===== src/rtl/cache_parameters.sv =====
// Shared cache/memory types for the I/D cache pair and the Wishbone block master.
// No logic; pure type and constant definitions.
// Flow control is cs-level / ack-pulse between cache, arbiter and master.
package cache_parameters;

  localparam int WORD_WIDTH   = 32;
  localparam int ADDR_WIDTH   = 32;
  localparam int BLOCK_SIZE   = 4;
  localparam int OFFSET_WIDTH = 2;

  // Block request from a cache; rw=1 is a write of the whole block.
  typedef struct packed {
    logic                                  cs;
    logic                                  rw;
    logic [ADDR_WIDTH-1:0]                 addr;
    logic [BLOCK_SIZE-1:0][WORD_WIDTH-1:0] data;
  } memory_request_t;

  // Block response; ack pulses for one cycle when the block transfer ends.
  typedef struct packed {
    logic                                  ack;
    logic [BLOCK_SIZE-1:0][WORD_WIDTH-1:0] data;
  } memory_response_t;

  typedef enum logic [1:0] {
    GNT_NONE   = 2'd0,
    GNT_ICACHE = 2'd1,
    GNT_DCACHE = 2'd2
  } mem_grant_t;

  typedef enum logic [1:0] {
    ARB_IDLE    = 2'd0,
    ARB_ISSUE   = 2'd1,
    ARB_RELEASE = 2'd2
  } arb_state_t;

endpackage


===== src/rtl/wshbn_cache_arbiter.sv =====
// Shares one Wishbone block master between the I-cache and the D-cache.
// Latency: cs sampled at edge N -> mem_req_o.cs from cycle N+1; ack passes through combinationally.
// Backpressure: a losing requester holds cs and is served on the next ARB_IDLE; 2-cycle issue gap.
module wshbn_cache_arbiter
  import cache_parameters::*;
#(
  parameter bit FIXED_PRIO = 1'b0
) (
  input  logic             CLK_I,
  input  logic             RST_I,
  input  memory_request_t  ireq_i,
  output memory_response_t ires_o,
  input  memory_request_t  dreq_i,
  output memory_response_t dres_o,
  output memory_request_t  mem_req_o,
  input  memory_response_t mem_res_i,
  output mem_grant_t       grant_o,
  output logic             busy_o
);

  arb_state_t      state, state_nx;
  memory_request_t req_q, req_nx;
  mem_grant_t      grant, grant_nx;
  mem_grant_t      last_gnt, last_nx;
  mem_grant_t      winner;

  // Winner of the current idle-cycle requests; ties go to D (fixed) or away from last owner.
  function automatic mem_grant_t pick_winner(input logic i_cs, input logic d_cs,
                                             input mem_grant_t last, input logic fixed_prio);
    if (i_cs && d_cs) begin
      if (fixed_prio)
        return GNT_DCACHE;
      else
        return (last == GNT_ICACHE) ? GNT_DCACHE : GNT_ICACHE;
    end else if (i_cs) begin
      return GNT_ICACHE;
    end else if (d_cs) begin
      return GNT_DCACHE;
    end
    return GNT_NONE;
  endfunction

  assign winner = pick_winner(ireq_i.cs, dreq_i.cs, last_gnt, FIXED_PRIO);

  // State, latched request and ownership registers.
  always_ff @(posedge CLK_I) begin
    if (RST_I) begin
      state    <= ARB_IDLE;
      req_q    <= '0;
      grant    <= GNT_NONE;
      last_gnt <= GNT_DCACHE;
    end else begin
      state    <= state_nx;
      req_q    <= req_nx;
      grant    <= grant_nx;
      last_gnt <= last_nx;
    end
  end

  // Next-state decode, master request drive and ack steering.
  always_comb begin
    state_nx     = state;
    req_nx       = req_q;
    grant_nx     = grant;
    last_nx      = last_gnt;
    mem_req_o    = req_q;
    mem_req_o.cs = 1'b0;
    ires_o.data  = mem_res_i.data;
    dres_o.data  = mem_res_i.data;
    ires_o.ack   = 1'b0;
    dres_o.ack   = 1'b0;

    case (state)
      ARB_IDLE: begin
        // Requester fields are only looked at here; the transfer runs from req_q.
        if (winner != GNT_NONE) begin
          req_nx   = (winner == GNT_ICACHE) ? ireq_i : dreq_i;
          grant_nx = winner;
          state_nx = ARB_ISSUE;
        end
      end
      ARB_ISSUE: begin
        mem_req_o.cs = 1'b1;
        if (mem_res_i.ack) begin
          // Ack is steered to the owner only; it is suppressed while reset is applied.
          ires_o.ack = (grant == GNT_ICACHE) && !RST_I;
          dres_o.ack = (grant == GNT_DCACHE) && !RST_I;
          last_nx    = grant;
          grant_nx   = GNT_NONE;
          state_nx   = ARB_RELEASE;
        end
      end
      ARB_RELEASE: begin
        // One cycle with cs low so the master drops back to idle before the next issue.
        grant_nx = GNT_NONE;
        state_nx = ARB_IDLE;
      end
      default: begin
        grant_nx = GNT_NONE;
        state_nx = ARB_IDLE;
      end
    endcase
  end

  assign grant_o = grant;
  assign busy_o  = (state != ARB_IDLE);

endmodule


===== config.mk =====
export PLATFORM = ihp-sg13g2
export DESIGN_NAME = wshbn_cache_arbiter
export DESIGN_NICKNAME = d
export VERILOG_FILES = /design/src/rtl/cache_parameters.sv /design/src/rtl/wshbn_cache_arbiter.sv
export SDC_FILE = /design/constraint.sdc
export NUM_CORES = 1
export LEC_CHECK = 0
export BUFFER_PORTS_ARGS = -buffer_cell sg13g2_buf_2
export CORE_AREA = 20 20 280 283
export DETAILED_ROUTE_END_ITERATION = 7
export DIE_AREA = 0 0 300 303
export PLACE_DENSITY = 0.58
export SYNTH_ARGS = -nofsm -noshare
export SYNTH_HDL_FRONTEND = slang
export SYNTH_SLANG_ARGS = --single-unit

===== constraint.sdc =====
create_clock -name CLK_I -period 1.7 [get_ports CLK_I]
set_input_delay 0.17 -clock CLK_I [delete_from_list [all_inputs] [get_ports CLK_I]]
set_output_delay 0.17 -clock CLK_I [all_outputs]
set_load 0.02 [all_outputs]

==> results of run 1 <==
[layout make-up]
class,count,area (um^2),share of cell area
clock buffers,49,1504,0.05672
repair buffers,945,10340,0.3898
multi-input cells,510,5229,0.1972
tie cells,167,1212,0.04571
clock inverters,7,38.10,0.001437
flip-flops and latches,167,8181,0.3085
inverters,3,16.33,0.0006158
[what timing repair did]
item / CTS / global route
setup buffers: 0 / 2
endpoints found under the setup margin: 0 / 45
hold buffers: 259 / 7
endpoints found under the hold margin: 162 / 7
resized for setup: 0 / 18
[stage by stage]
| stage | worst slack (ns) | util | power, mW | instances |
|---|---|---|---|---|
| after global routing | -0.01923 | 0.3973 | 12.48 | 1848 |
| after CTS | 0.01404 | 0.3944 | 12.08 | 1839 |
| final | 0.09033 | 0.3973 | 12.06 | 1848 |
| after detailed placement | 0.1913 | 0.3079 | 7.404 | 1524 |
| after global placement | 0.2004 | 0.3079 | 7.386 | 1524 |
| after floorplan | 0.7455 | - | 6.887 | 1213 |
[metal layers]
layer   vias to the layer above  wire length, um
Metal1                     5221                -
Metal2                     5356            33610
Metal3                      470            32130
Metal4                       58             3232
Metal5                        -             1584
[critical path, delay by kind of cell, from the launching register on]
kind	cells	cell delay, ns
buffers and inverters	5	0.93
AOI/OAI and AO/OA	2	0.23
DFF	1	0.19
and+or+nand+nor	1	0.14
[registers in the layout, summed over array words and instances, names as in the netlist]
signal	cells
mem_req_o	161
last_gnt	2
grant_o	2
state	2
[power groups by stage]
stage | sequential, mW | combinational (mW) | clock, mW
2_1_floorplan | 5.98 | 0.904 | 0
3_3_place_gp | 5.85 | 1.54 | 0
3_5_place_dp | 5.85 | 1.55 | 0
4_1_cts | 5.81 | 1.96 | 4.31
5_1_grt | 5.83 | 2.17 | 4.48
6_report | 5.81 | 2.02 | 4.23
[kinds of logic (layout without fill, tap and decap cells)]
logic type,count (synthesis),after routing,share of synthesized area
AOI/OAI and AO/OA,329,329,0.2011
buffers and inverters,369,1004,0.1755
DFF,167,167,0.5030
muxes,1,1,0.001115
other,1,167,0.0004462
and+or+nand+nor,180,180,0.1189
[cell usage after synthesis]
library cell | n | area, um^2
buf_1 | 322 | 2337
dfrbpq_1 | 167 | 8181
a21oi_1 | 164 | 1488
a22oi_1 | 161 | 1747
nand4_1 | 161 | 1753
buf_2 | 32 | 290.3
buf_4 | 8 | 116.1
buf_8 | 4 | 94.35
nand2_1 | 4 | 29.03
o21ai_1 | 4 | 36.29
inv_1 | 3 | 16.33
nand3_1 | 3 | 27.22
or2_1 | 2 | 18.14
and2_1 | 1 | 9.072
and3_1 | 1 | 12.70
and3_2 | 1 | 12.70
mux2_1 | 1 | 18.14
nand2b_1 | 1 | 9.072
nand3b_1 | 1 | 12.70
nor2_1 | 1 | 7.258
nor2_2 | 1 | 10.89
nor2b_1 | 1 | 9.072
nor4_1 | 1 | 10.89
or3_1 | 1 | 12.70
tiehi | 1 | 7.258
[path summary, 6_finish.rpt]
check,end,slack (ns),cells past startpoint
setup reg to reg,mem_req_o[124]$_SDFFE_PP0P_,0.09,8
setup / recovery,mem_req_o[124]$_SDFFE_PP0P_,0.09,8
hold / removal,mem_req_o[29]$_SDFFE_PP0P_,0.01,3
hold reg to reg,last_gnt[0]$_SDFFE_PP0P_,0.32,2
==> metrics.txt, run 1 <==
Root Buffer buf_8; Worst-Skew Late Latency 0.39 ns; initial core utilization 0.2438; initial antenna violation count 0; Hold Path Class input pin to register; Worst R2R Start last_gnt[0]$_SDFFE_PP0P_; CP max-delay cell dlygate4sd3_1; commonest non-fill, non-tap cells in the layout 525 x buf_2, 266 x dlygate4sd3_1, 167 x dfrbpq_1, 167 x tiehi, 164 x a21oi_1; Post-layout nets 2298; Total Wirelength 70.56 mm; Ant. Diodes 0; vias per inst 6.009; Syn. warnings 1; grt Metal3 use 0.1580; P_leak 2737 nW; DRC violation count after routing 0; CTS buffer count 49; grt total ovfl 0; Fillers 4115; launching element of the worst setup path last_gnt[0]$_SDFFE_PP0P_; critical path arrival 1.87 ns; DP Wirelength 55.27 mm; relative slew slack 0.9094; Seq/Total Area, Yosys 0.5030; clock share of power 0.351; mapped cell area 0.01627 mm^2; Die X 300 um; critical path fanouts, max 8; failing checks max-fanout violations; worst hold slack 0.01286 ns; cell mode on critical path buf_2; WP data required 1.96 ns; Peak Freq 0.6212 GHz; Final Hold Viols 0; IO buf count 493; Critical Path Source Type register; pin count of the biggest net entering global routing 17; grt Metal4 use 0.009808; vias in the first global route 11569; via count 11105; placed cell area 0.02055 mm^2; Max IR drop VDD 7952 uV; Yosys cell types 25; fraction of layout cells with a size suffix above 1 0.3160; Max-cap violations 0; Post-Syn Area per Cell 15.54 um^2; Sw Share 0.2125; WL/cell 38.18 um; area grow syn2layout 62.97%; Final Max Slew Viols 0; Slew @ Worst Pin 0.2273 ns; Crit Path Category register to register; gpl congestion 0.6026; drt initial violations 725; first-pass GRT wire length 97.77 mm; Net Sw Power 2.563 mW; Fin Setup TNS 0 ns; #FFs+latches synth 167; nature of the critical path endpoint register; clk buf depth 3; max-fanout violation count 1; pwr/cell area 454.9 mW/mm^2; tap cells 0; sequential power share 0.482; fin crit share 0.9469; Metal2 usage in global routing 0.2210; Final Cell Area 0.02652 mm^2; Clock Skews 0.007126 ns; crit-path max cell delay 0.40 ns; clk sink count 167; standard-cell rows 68; Core ar. 0.06675 mm^2; Chip Height 303 um; H-tree depth 5; drt first pass iters 5; TritonCTS clock tree done; Hold Path Origin dreq_i[29]; Tmin final 1.610 ns; CP cell instances inv_1 -> o21ai_1 -> buf_2 -> buf_2 -> buf_2 -> nand4_1 -> a21oi_1 -> dlygate4sd3_1; die area 0.09090 mm^2; final setup fails 0; synthesized instance count 1047; GRT busiest layer Metal2; P_int 9.496 mW; I/O pins 878; most common cell after layout, fill and taps aside buf_2; Total GRT Usage 0.09778; Detail Route Antenna Nets 0; run status finished with violations; Comb pwr share 0.168; clock-pin slew on the worst setup and hold paths 0.03 ns
Note: power is estimated with default switching activity, not from simulation.
==> run 2, diff against run 1 <==
- ABC_AREA: unset -> 1
- CORE_AREA: 20 20 280 283 -> 20 20 277 280
- DIE_AREA: 0 0 300 303 -> 0 0 297 300
- PLACE_DENSITY: 0.58 -> 0.64
==> run 2 against run 1 <==
The flow still finishes with violations (max-fanout violations). Count of clock-buffer cells in the layout stayed put. Area after synthesis is 18% higher. Via count shrank 0.47%. Synthesized cell count up 46%. Critical endpoint is now mem_req_o[115]$_SDFFE_PP0P_. Largest cell class is now flip-flops and latches.
==> metrics.txt, run 2 <==
Hold Path Class input pin to register (unchanged); Total Wirelength 62.12 mm (was 70.56 mm); die area 0.08910 mm^2 (was 0.09090 mm^2); Max-cap violations 0 (unchanged); area grow syn2layout 32.03% (was 62.97%); Final Max Slew Viols 0 (unchanged); relative slew slack 0.8896 (was 0.9094); standard-cell rows 68 (unchanged); Yosys top cell by area dfrbpq_1 (unchanged); gpl congestion 0.6541 (was 0.6026); sequential power share 0.492 (was 0.482); run status finished with violations (unchanged); max reg flops 161 (unchanged); failing checks max-fanout violations (unchanged); drt initial violations 545 (was 725); tap cells 0 (unchanged); CTS buffer count 49 (unchanged); IO buf count 493 (unchanged); Detail Route Antenna Nets 0 (unchanged); fin crit share 0.8552 (was 0.9469); H-tree depth 5 (unchanged); Fillers 4356 (was 4115); DRC violation count after routing 0 (unchanged); Slew @ Worst Pin 0.2767 ns (was 0.2273 ns); #FFs+latches synth 167 (unchanged); TritonCTS clock tree done (unchanged); Net Sw Power 2.542 mW (was 2.563 mW); hold depth 4 (was 3); synth cell count leaders 377 x nand2_1, 312 x buf_1, 234 x nor2_1 (was 322 x buf_1, 167 x dfrbpq_1, 164 x a21oi_1); Yosys cell types 19 (was 25); vias per inst 5.324 (was 6.009); WL/cell 29.92 um (was 38.18 um); max-fanout violation count 1 (unchanged); final setup fails 0 (unchanged); I/O pins 878 (unchanged); nature of the critical path endpoint register (unchanged); critical path arrival 1.72 ns (was 1.87 ns); via count 11053 (was 11105); Sw Share 0.2134 (was 0.2125); Worst-Skew Late Latency 0.38 ns (was 0.39 ns); initial antenna violation count 0 (unchanged); Post-synth top flop dfrbpq_1 (unchanged); mapped cell area 0.01918 mm^2 (was 0.01627 mm^2); Fin Setup TNS 0 ns (unchanged); Comb pwr share 0.160 (was 0.168); DP Wirelength 53.10 mm (was 55.27 mm); drt first pass iters 5 (unchanged); clk buf depth 3 (unchanged); Peak Freq 0.6879 GHz (was 0.6212 GHz); clock share of power 0.348 (was 0.351); fraction of layout cells with a size suffix above 1 0.2731 (was 0.3160); Tmin final 1.454 ns (was 1.610 ns); worst reg2reg path depth 10 (was 8); Root Buffer buf_8 (unchanged); clk sink count 167 (unchanged); Syn. warnings 1 (unchanged); commonest non-fill, non-tap cells in the layout 503 x buf_2, 376 x nand2_1, 233 x nor2_1, 207 x nor2b_1 (was 525 x buf_2, 266 x dlygate4sd3_1, 167 x dfrbpq_1, 167 x tiehi, 164 x a21oi_1); most numerous cell in the Yosys netlist nand2_1 (was buf_1); Critical Path Source Type register (unchanged); first-pass GRT wire length 88.79 mm (was 97.77 mm); Seq/Total Area, Yosys 0.4265 (was 0.5030); most common cell after layout, fill and taps aside buf_2 (unchanged); critical path fanouts, max 8 (unchanged); Clock Skews 0.004544 ns (was 0.007126 ns); Post-Syn Area per Cell 12.57 um^2 (was 15.54 um^2); Total GRT Usage 0.08907 (was 0.09778); WP data required 1.96 ns (about the same); vias in the first global route 11597 (was 11569); Final Hold Viols 0 (unchanged); grt total ovfl 0 (unchanged); area share of the largest cell type after synthesis 0.4265 (was 0.5030); Max IR drop VDD 12050 uV (was 7952 uV); Ant. Diodes 0 (unchanged); clock-pin slew on the worst setup and hold paths 0.03 ns (about the same); Post-layout nets 2526 (was 2298); Final WS setup 0.2462 ns (was 0.09033 ns); Chip Height 300 um (was 303 um); P_leak 2668 nW (was 2737 nW); pin count of the biggest net entering global routing 17 (unchanged); Final Util 0.3836 (was 0.3973); Final Cell Area 0.02532 mm^2 (was 0.02652 mm^2); placed cell area 0.02332 mm^2 (was 0.02055 mm^2); initial core utilization 0.2906 (was 0.2438); Placement Setup Slack 0.1813 ns (was 0.1913 ns); Crit Path Category register to register (unchanged); Core ar. 0.06601 mm^2 (was 0.06675 mm^2); RSZ-0062 raised after global routing false; Die X 297 um (was 300 um); synthesized instance count 1526 (was 1047); Synth area leaders dfrbpq_1 43%, nand2_1 14%, buf_1 12%, nor2b_1 9.8%, nor2_1 8.9% (was dfrbpq_1 50%, buf_1 14%, nand4_1 11%, a22oi_1 11%, a21oi_1 9.1%); P_int 9.370 mW (was 9.496 mW); pwr/cell area 470.5 mW/mm^2 (was 454.9 mW/mm^2)
run 2: changes by cell type in the layout (fill, tap and decap cells not counted), moves of 159 or more:
cell,delta
a22oi_1,-161
nor2b_1,+206
a21oi_1,-159
dlygate4sd3_1,-238
nand2_1,+372
nor2_1,+232
run 2: worst paths after layout:
check,end,from,slack (ns)
max reg2reg,mem_req_o[115]$_SDFFE_PP0P_,last_gnt[1]$_SDFFE_PP1P_,0.25
min,mem_req_o[141]$_SDFFE_PP0P_,dreq_i[141],0.03
min reg2reg,last_gnt[0]$_SDFFE_PP0P_,last_gnt[0]$_SDFFE_PP0P_,0.31
max,mem_req_o[115]$_SDFFE_PP0P_,last_gnt[1]$_SDFFE_PP1P_,0.25
run 2: what timing repair did:
| item | 4_1_cts | 5_1_grt |
|---|---|---|
| hold buffers | 24 | 4 |
| setup buffers | 0 | 0 |
| endpoints found under the hold margin | 24 | 4 |
| gates resized for setup | 0 | 2 |
| endpoints found under the setup margin | 0 | 2 |
run 2: cell type report:
cell class	count	area, um^2	area share
Sequential cell	167	8181	0.3231
Multi-Input combinational cell	993	8123	0.3208
Timing Repair Buffer	688	6236	0.2463
Clock buffer	49	1504	0.05940
Tie cell	167	1212	0.04786
Clock inverter	7	38.10	0.001505
Inverter	5	29.03	0.001146
run 2: kinds of logic (layout without fill, tap and decap cells):
group	after synthesis	count (layout)	synth area share
buffers and inverters	365	749	0.1499
AO/OA/AOI/OAI	6	6	0.002838
AND/OR/NAND/NOR	987	987	0.4203
flip-flops	167	167	0.4265
other	1	167	0.0003784
run 2: layer usage:
metal	up-vias	routed length, um	track usage
Metal3	413	29760	0.1534
Metal4	20	2437	0.008614
Metal2	4990	29550	0.1976
Metal5	-	378	0.001757
Metal1	5630	-	-
run 2: worst max-delay path, cell delays in order, from the launching register on:
cell      delay (ns)
dfrbpq_1        0.18
inv_1           0.03
nand3_1         0.09
nand2_2         0.11
buf_1           0.17
nor2_2          0.18
buf_2           0.17
buf_1           0.18
nand2_1         0.09
nor2b_1         0.09
nor2b_1         0.04
run 2: through the flow:
stage	hold slack [ns]	power, mW	cells
2_1_floorplan	0.2837	7.233	1692
3_3_place_gp	0.3020	7.755	1992
3_5_place_dp	0.3085	7.770	1992
4_1_cts	0.00001818	12.00	2072
5_1_grt	0.001369	12.40	2076
6_report	0.03375	11.92	2076
run 2: power groups by stage:
| stage | Clock (mW) | Sequential [mW] | Combinational (mW) |
|---|---|---|---|
| after global placement | 0 | 5.90 | 1.85 |
| after CTS | 4.23 | 5.86 | 1.91 |
| after detailed placement | 0 | 5.91 | 1.86 |
| after floorplan | 0 | 6.05 | 1.18 |
| after global routing | 4.41 | 5.88 | 2.11 |
| final | 4.14 | 5.86 | 1.91 |
==> run 3, diff against run 2 <==
- BUFFER_PORTS_ARGS: -buffer_cell sg13g2_buf_2 -> -buffer_cell sg13g2_buf_4
==> run 3 against run 2 <==
The flow still finishes with violations (max-fanout violations). Power rose by 3.3%. Hold slack got worse by 0.0075 ns. Count of clock-buffer cells in the layout did not move. Die area did not move. Non-clock buffer count rose by 30. Highest routed layer unchanged.
==> metrics.txt, run 3 (synthesis gave the netlist of run 2 again) <==
run status finished with violations (unchanged); failing checks max-fanout violations (unchanged); initial core utilization 0.2906 (unchanged); initial antenna violation count 0 (unchanged); RSZ-0062 raised after global routing false (unchanged); crit-path max cell delay 0.19 ns (was 0.18 ns); Fin Setup TNS 0 ns (unchanged); Worst Hold Endpoint state[1]$_SDFFE_PP0P_ (was mem_req_o[141]$_SDFFE_PP0P_); I/O pins 878 (unchanged); IO buf count 493 (unchanged); critical path fanouts, max 4 (was 8); Critical Path Source Type register (unchanged); pin count of the biggest net entering global routing 17 (unchanged); via count 10961 (was 11053); grt total ovfl 0 (unchanged); Final Max Slew Viols 0 (unchanged); CP max-delay cell dfrbpq_1 (unchanged); Chip Height 300 um (unchanged); flop2flop setup slack 0.32 ns (was 0.25 ns); launching element of the worst setup path state[0]$_SDFFE_PP0P_ (was last_gnt[1]$_SDFFE_PP1P_); multi-input logic area 0.008116 mm^2 (was 0.008123 mm^2); vias per inst 5.205 (was 5.324); Fillers 4081 (was 4356); Post-CTS Resized 0 (unchanged); area grow syn2layout 47.82% (was 32.03%); Final Hold Viols 0 (unchanged); DP Wirelength 55.70 mm (was 53.10 mm); Total Wirelength 64.88 mm (was 62.12 mm); Ant. Diodes 0 (unchanged); Slew @ Worst Pin 0.2276 ns (was 0.2767 ns); commonest non-fill, non-tap cells in the layout 495 x buf_4, 377 x nand2_1, 234 x nor2_1, 207 x nor2b_1 (was 503 x buf_2, 376 x nand2_1, 233 x nor2_1, 207 x nor2b_1); Post-CTS Repair Setup Buffers 0 (unchanged); CTS buffer count 49 (unchanged); Power, Total 12.31 mW (was 11.92 mW); Crit Path Category register to output port (was register to register); drt first pass iters 5 (unchanged); reg2reg end mem_req_o[113]$_SDFFE_PP0P_ (was mem_req_o[115]$_SDFFE_PP0P_); delay-heaviest family, CP simple AND/OR/NAND/NOR gates (unchanged); grt Metal3 use 0.1587 (was 0.1534); Sequential Area 0.008181 mm^2 (unchanged); max reg flops 161 (unchanged); Max IR drop VDD 16970 uV (was 12050 uV); GRT busiest layer Metal2 (unchanged); hold depth 3 (was 4); first-pass GRT wire length 93.36 mm (was 88.79 mm); Worst-Skew Late Latency 0.39 ns (was 0.38 ns); Tmin final 1.482 ns (was 1.454 ns); clk sink count 167 (unchanged); vias in the first global route 11834 (was 11597); pwr/cell area 434.0 mW/mm^2 (was 470.5 mW/mm^2); max-fanout violation count 1 (unchanged); Clock Skews 0.01059 ns (was 0.004544 ns); standard-cell rows 68 (unchanged); die area 0.08910 mm^2 (unchanged); nature of the critical path endpoint output port (was register); WP data required 1.53 ns (was 1.96 ns); Max-cap violations 0 (unchanged); P_leak 2572 nW (was 2668 nW); crit path buf inv count 3 (was 4); Metal2 usage in global routing 0.2109 (was 0.1976); Core ar. 0.06601 mm^2 (unchanged); tap cells 0 (unchanged); fraction of layout cells with a size suffix above 1 0.2673 (was 0.2731); Worst R2R Start state[1]$_SDFFE_PP0P_ (was last_gnt[1]$_SDFFE_PP1P_); Post-layout nets 2556 (was 2526); relative slew slack 0.9092 (was 0.8896); Hold Path Class input pin to register (unchanged); WL/cell 30.81 um (was 29.92 um); Root Buffer buf_8 (unchanged); worst reg2reg path depth 10 (unchanged); fin crit share 0.8715 (was 0.8552); clock-pin slew on the worst setup and hold paths 0.02 ns (was 0.03 ns); H-tree depth 5 (unchanged); CP cell instances inv_1 -> nor2_1 -> nand2_1 -> inv_1 -> nand2_1 -> nor3_1 -> buf_4 (was inv_1 -> nand3_1 -> nand2_2 -> buf_1 -> nor2_2 -> buf_2 -> buf_1 -> nand2_1 -> nor2b_1 -> nor2b_1); drt initial violations 521 (was 545); final setup fails 0 (unchanged); TritonCTS clock tree done (unchanged); Peak Freq 0.6749 GHz (was 0.6879 GHz); clk buf depth 3 (unchanged); grt Metal4 use 0.01026 (was 0.008614); DRC violation count after routing 0 (unchanged); gpl congestion 0.6442 (was 0.6541); Die X 297 um (unchanged); most common cell after layout, fill and taps aside buf_4 (was buf_2); Detail Route Antenna Nets 0 (unchanged); critical path arrival 1.31 ns (was 1.72 ns); Hold Path Origin mem_res_i[128] (was dreq_i[141]); Total GRT Usage 0.09397 (was 0.08907)
==> run 3: changes by cell type in the layout (fill, tap and decap cells not counted), sizes merged <==
cell | before | now
dlygate4sd3 | 28 | 44
buf | 709 | 723
==> run 3: how the worst max path moves through the flow <==
stage,cells past startpoint,to,slack (ns)
6_report,7,dres_o[128],0.22
5_1_grt,7,dres_o[128],0.05
4_1_cts,7,dres_o[128],0.14
3_5_place_dp,9,mem_req_o[113]$_SDFFE_PP0P_,0.24
3_3_place_gp,10,mem_req_o[122]$_SDFFE_PP0P_,0.30
2_1_floorplan,11,mem_req_o[0]$_SDFFE_PP0P_,0.69
==> run 3: final cells by class <==
type	count	share of cell area
tie cells	167	0.04275
multi-input cells	993	0.2863
inverters	5	0.001024
clock buffers	49	0.05305
clock inverters	7	0.001344
flip-flops and latches	167	0.2886
repair buffers	718	0.3270
==> run 3: worst reg2reg max path, stage delays in order (launching register included) <==
cell	delay (ns)
dfrbpq_1	0.19
nor2_2	0.12
inv_2	0.06
nor2_2	0.15
nand2_1	0.11
buf_2	0.14
buf_1	0.15
buf_1	0.15
nor2b_1	0.09
nor2_1	0.05
nor2_1	0.06
==> run 3: power by group <==
part	internal (mW)	total (mW)	switching, mW
clock	2.81	4.18	1.37
combinational	1.15	2.26	1.11
sequential	5.74	5.86	0.128
==> run 3: routing by layer <==
metal   routed length (um)  up-vias  share of wire
Metal1                   -     5685              -
Metal2               31390     4978           0.48
Metal3               30760      278           0.47
Metal4                2298       20          0.035
Metal5                 438        -         0.0068
==> run 3: per-stage QoR <==
stage               cell area, um^2  setup slack (ns)    util  instances  hold slack [ns]
finish                        28350            0.2184  0.4295       2106          0.02621
floorplan                     20380            0.6938       -       1692           0.2837
detailed placement            26090            0.2409  0.3953       2006           0.3064
CTS                           28320            0.1384  0.4290       2104      0.000001055
global route                  28350           0.04563  0.4295       2106         0.001195
global placement              26080            0.2976  0.3952       2005           0.3086
==> run 3: repair_timing <==
| item | CTS | global route |
|---|---|---|
| setup endpoints to repair | 0 | 0 |
| endpoints found under the hold margin | 42 | 2 |
| hold buffers | 42 | 2 |
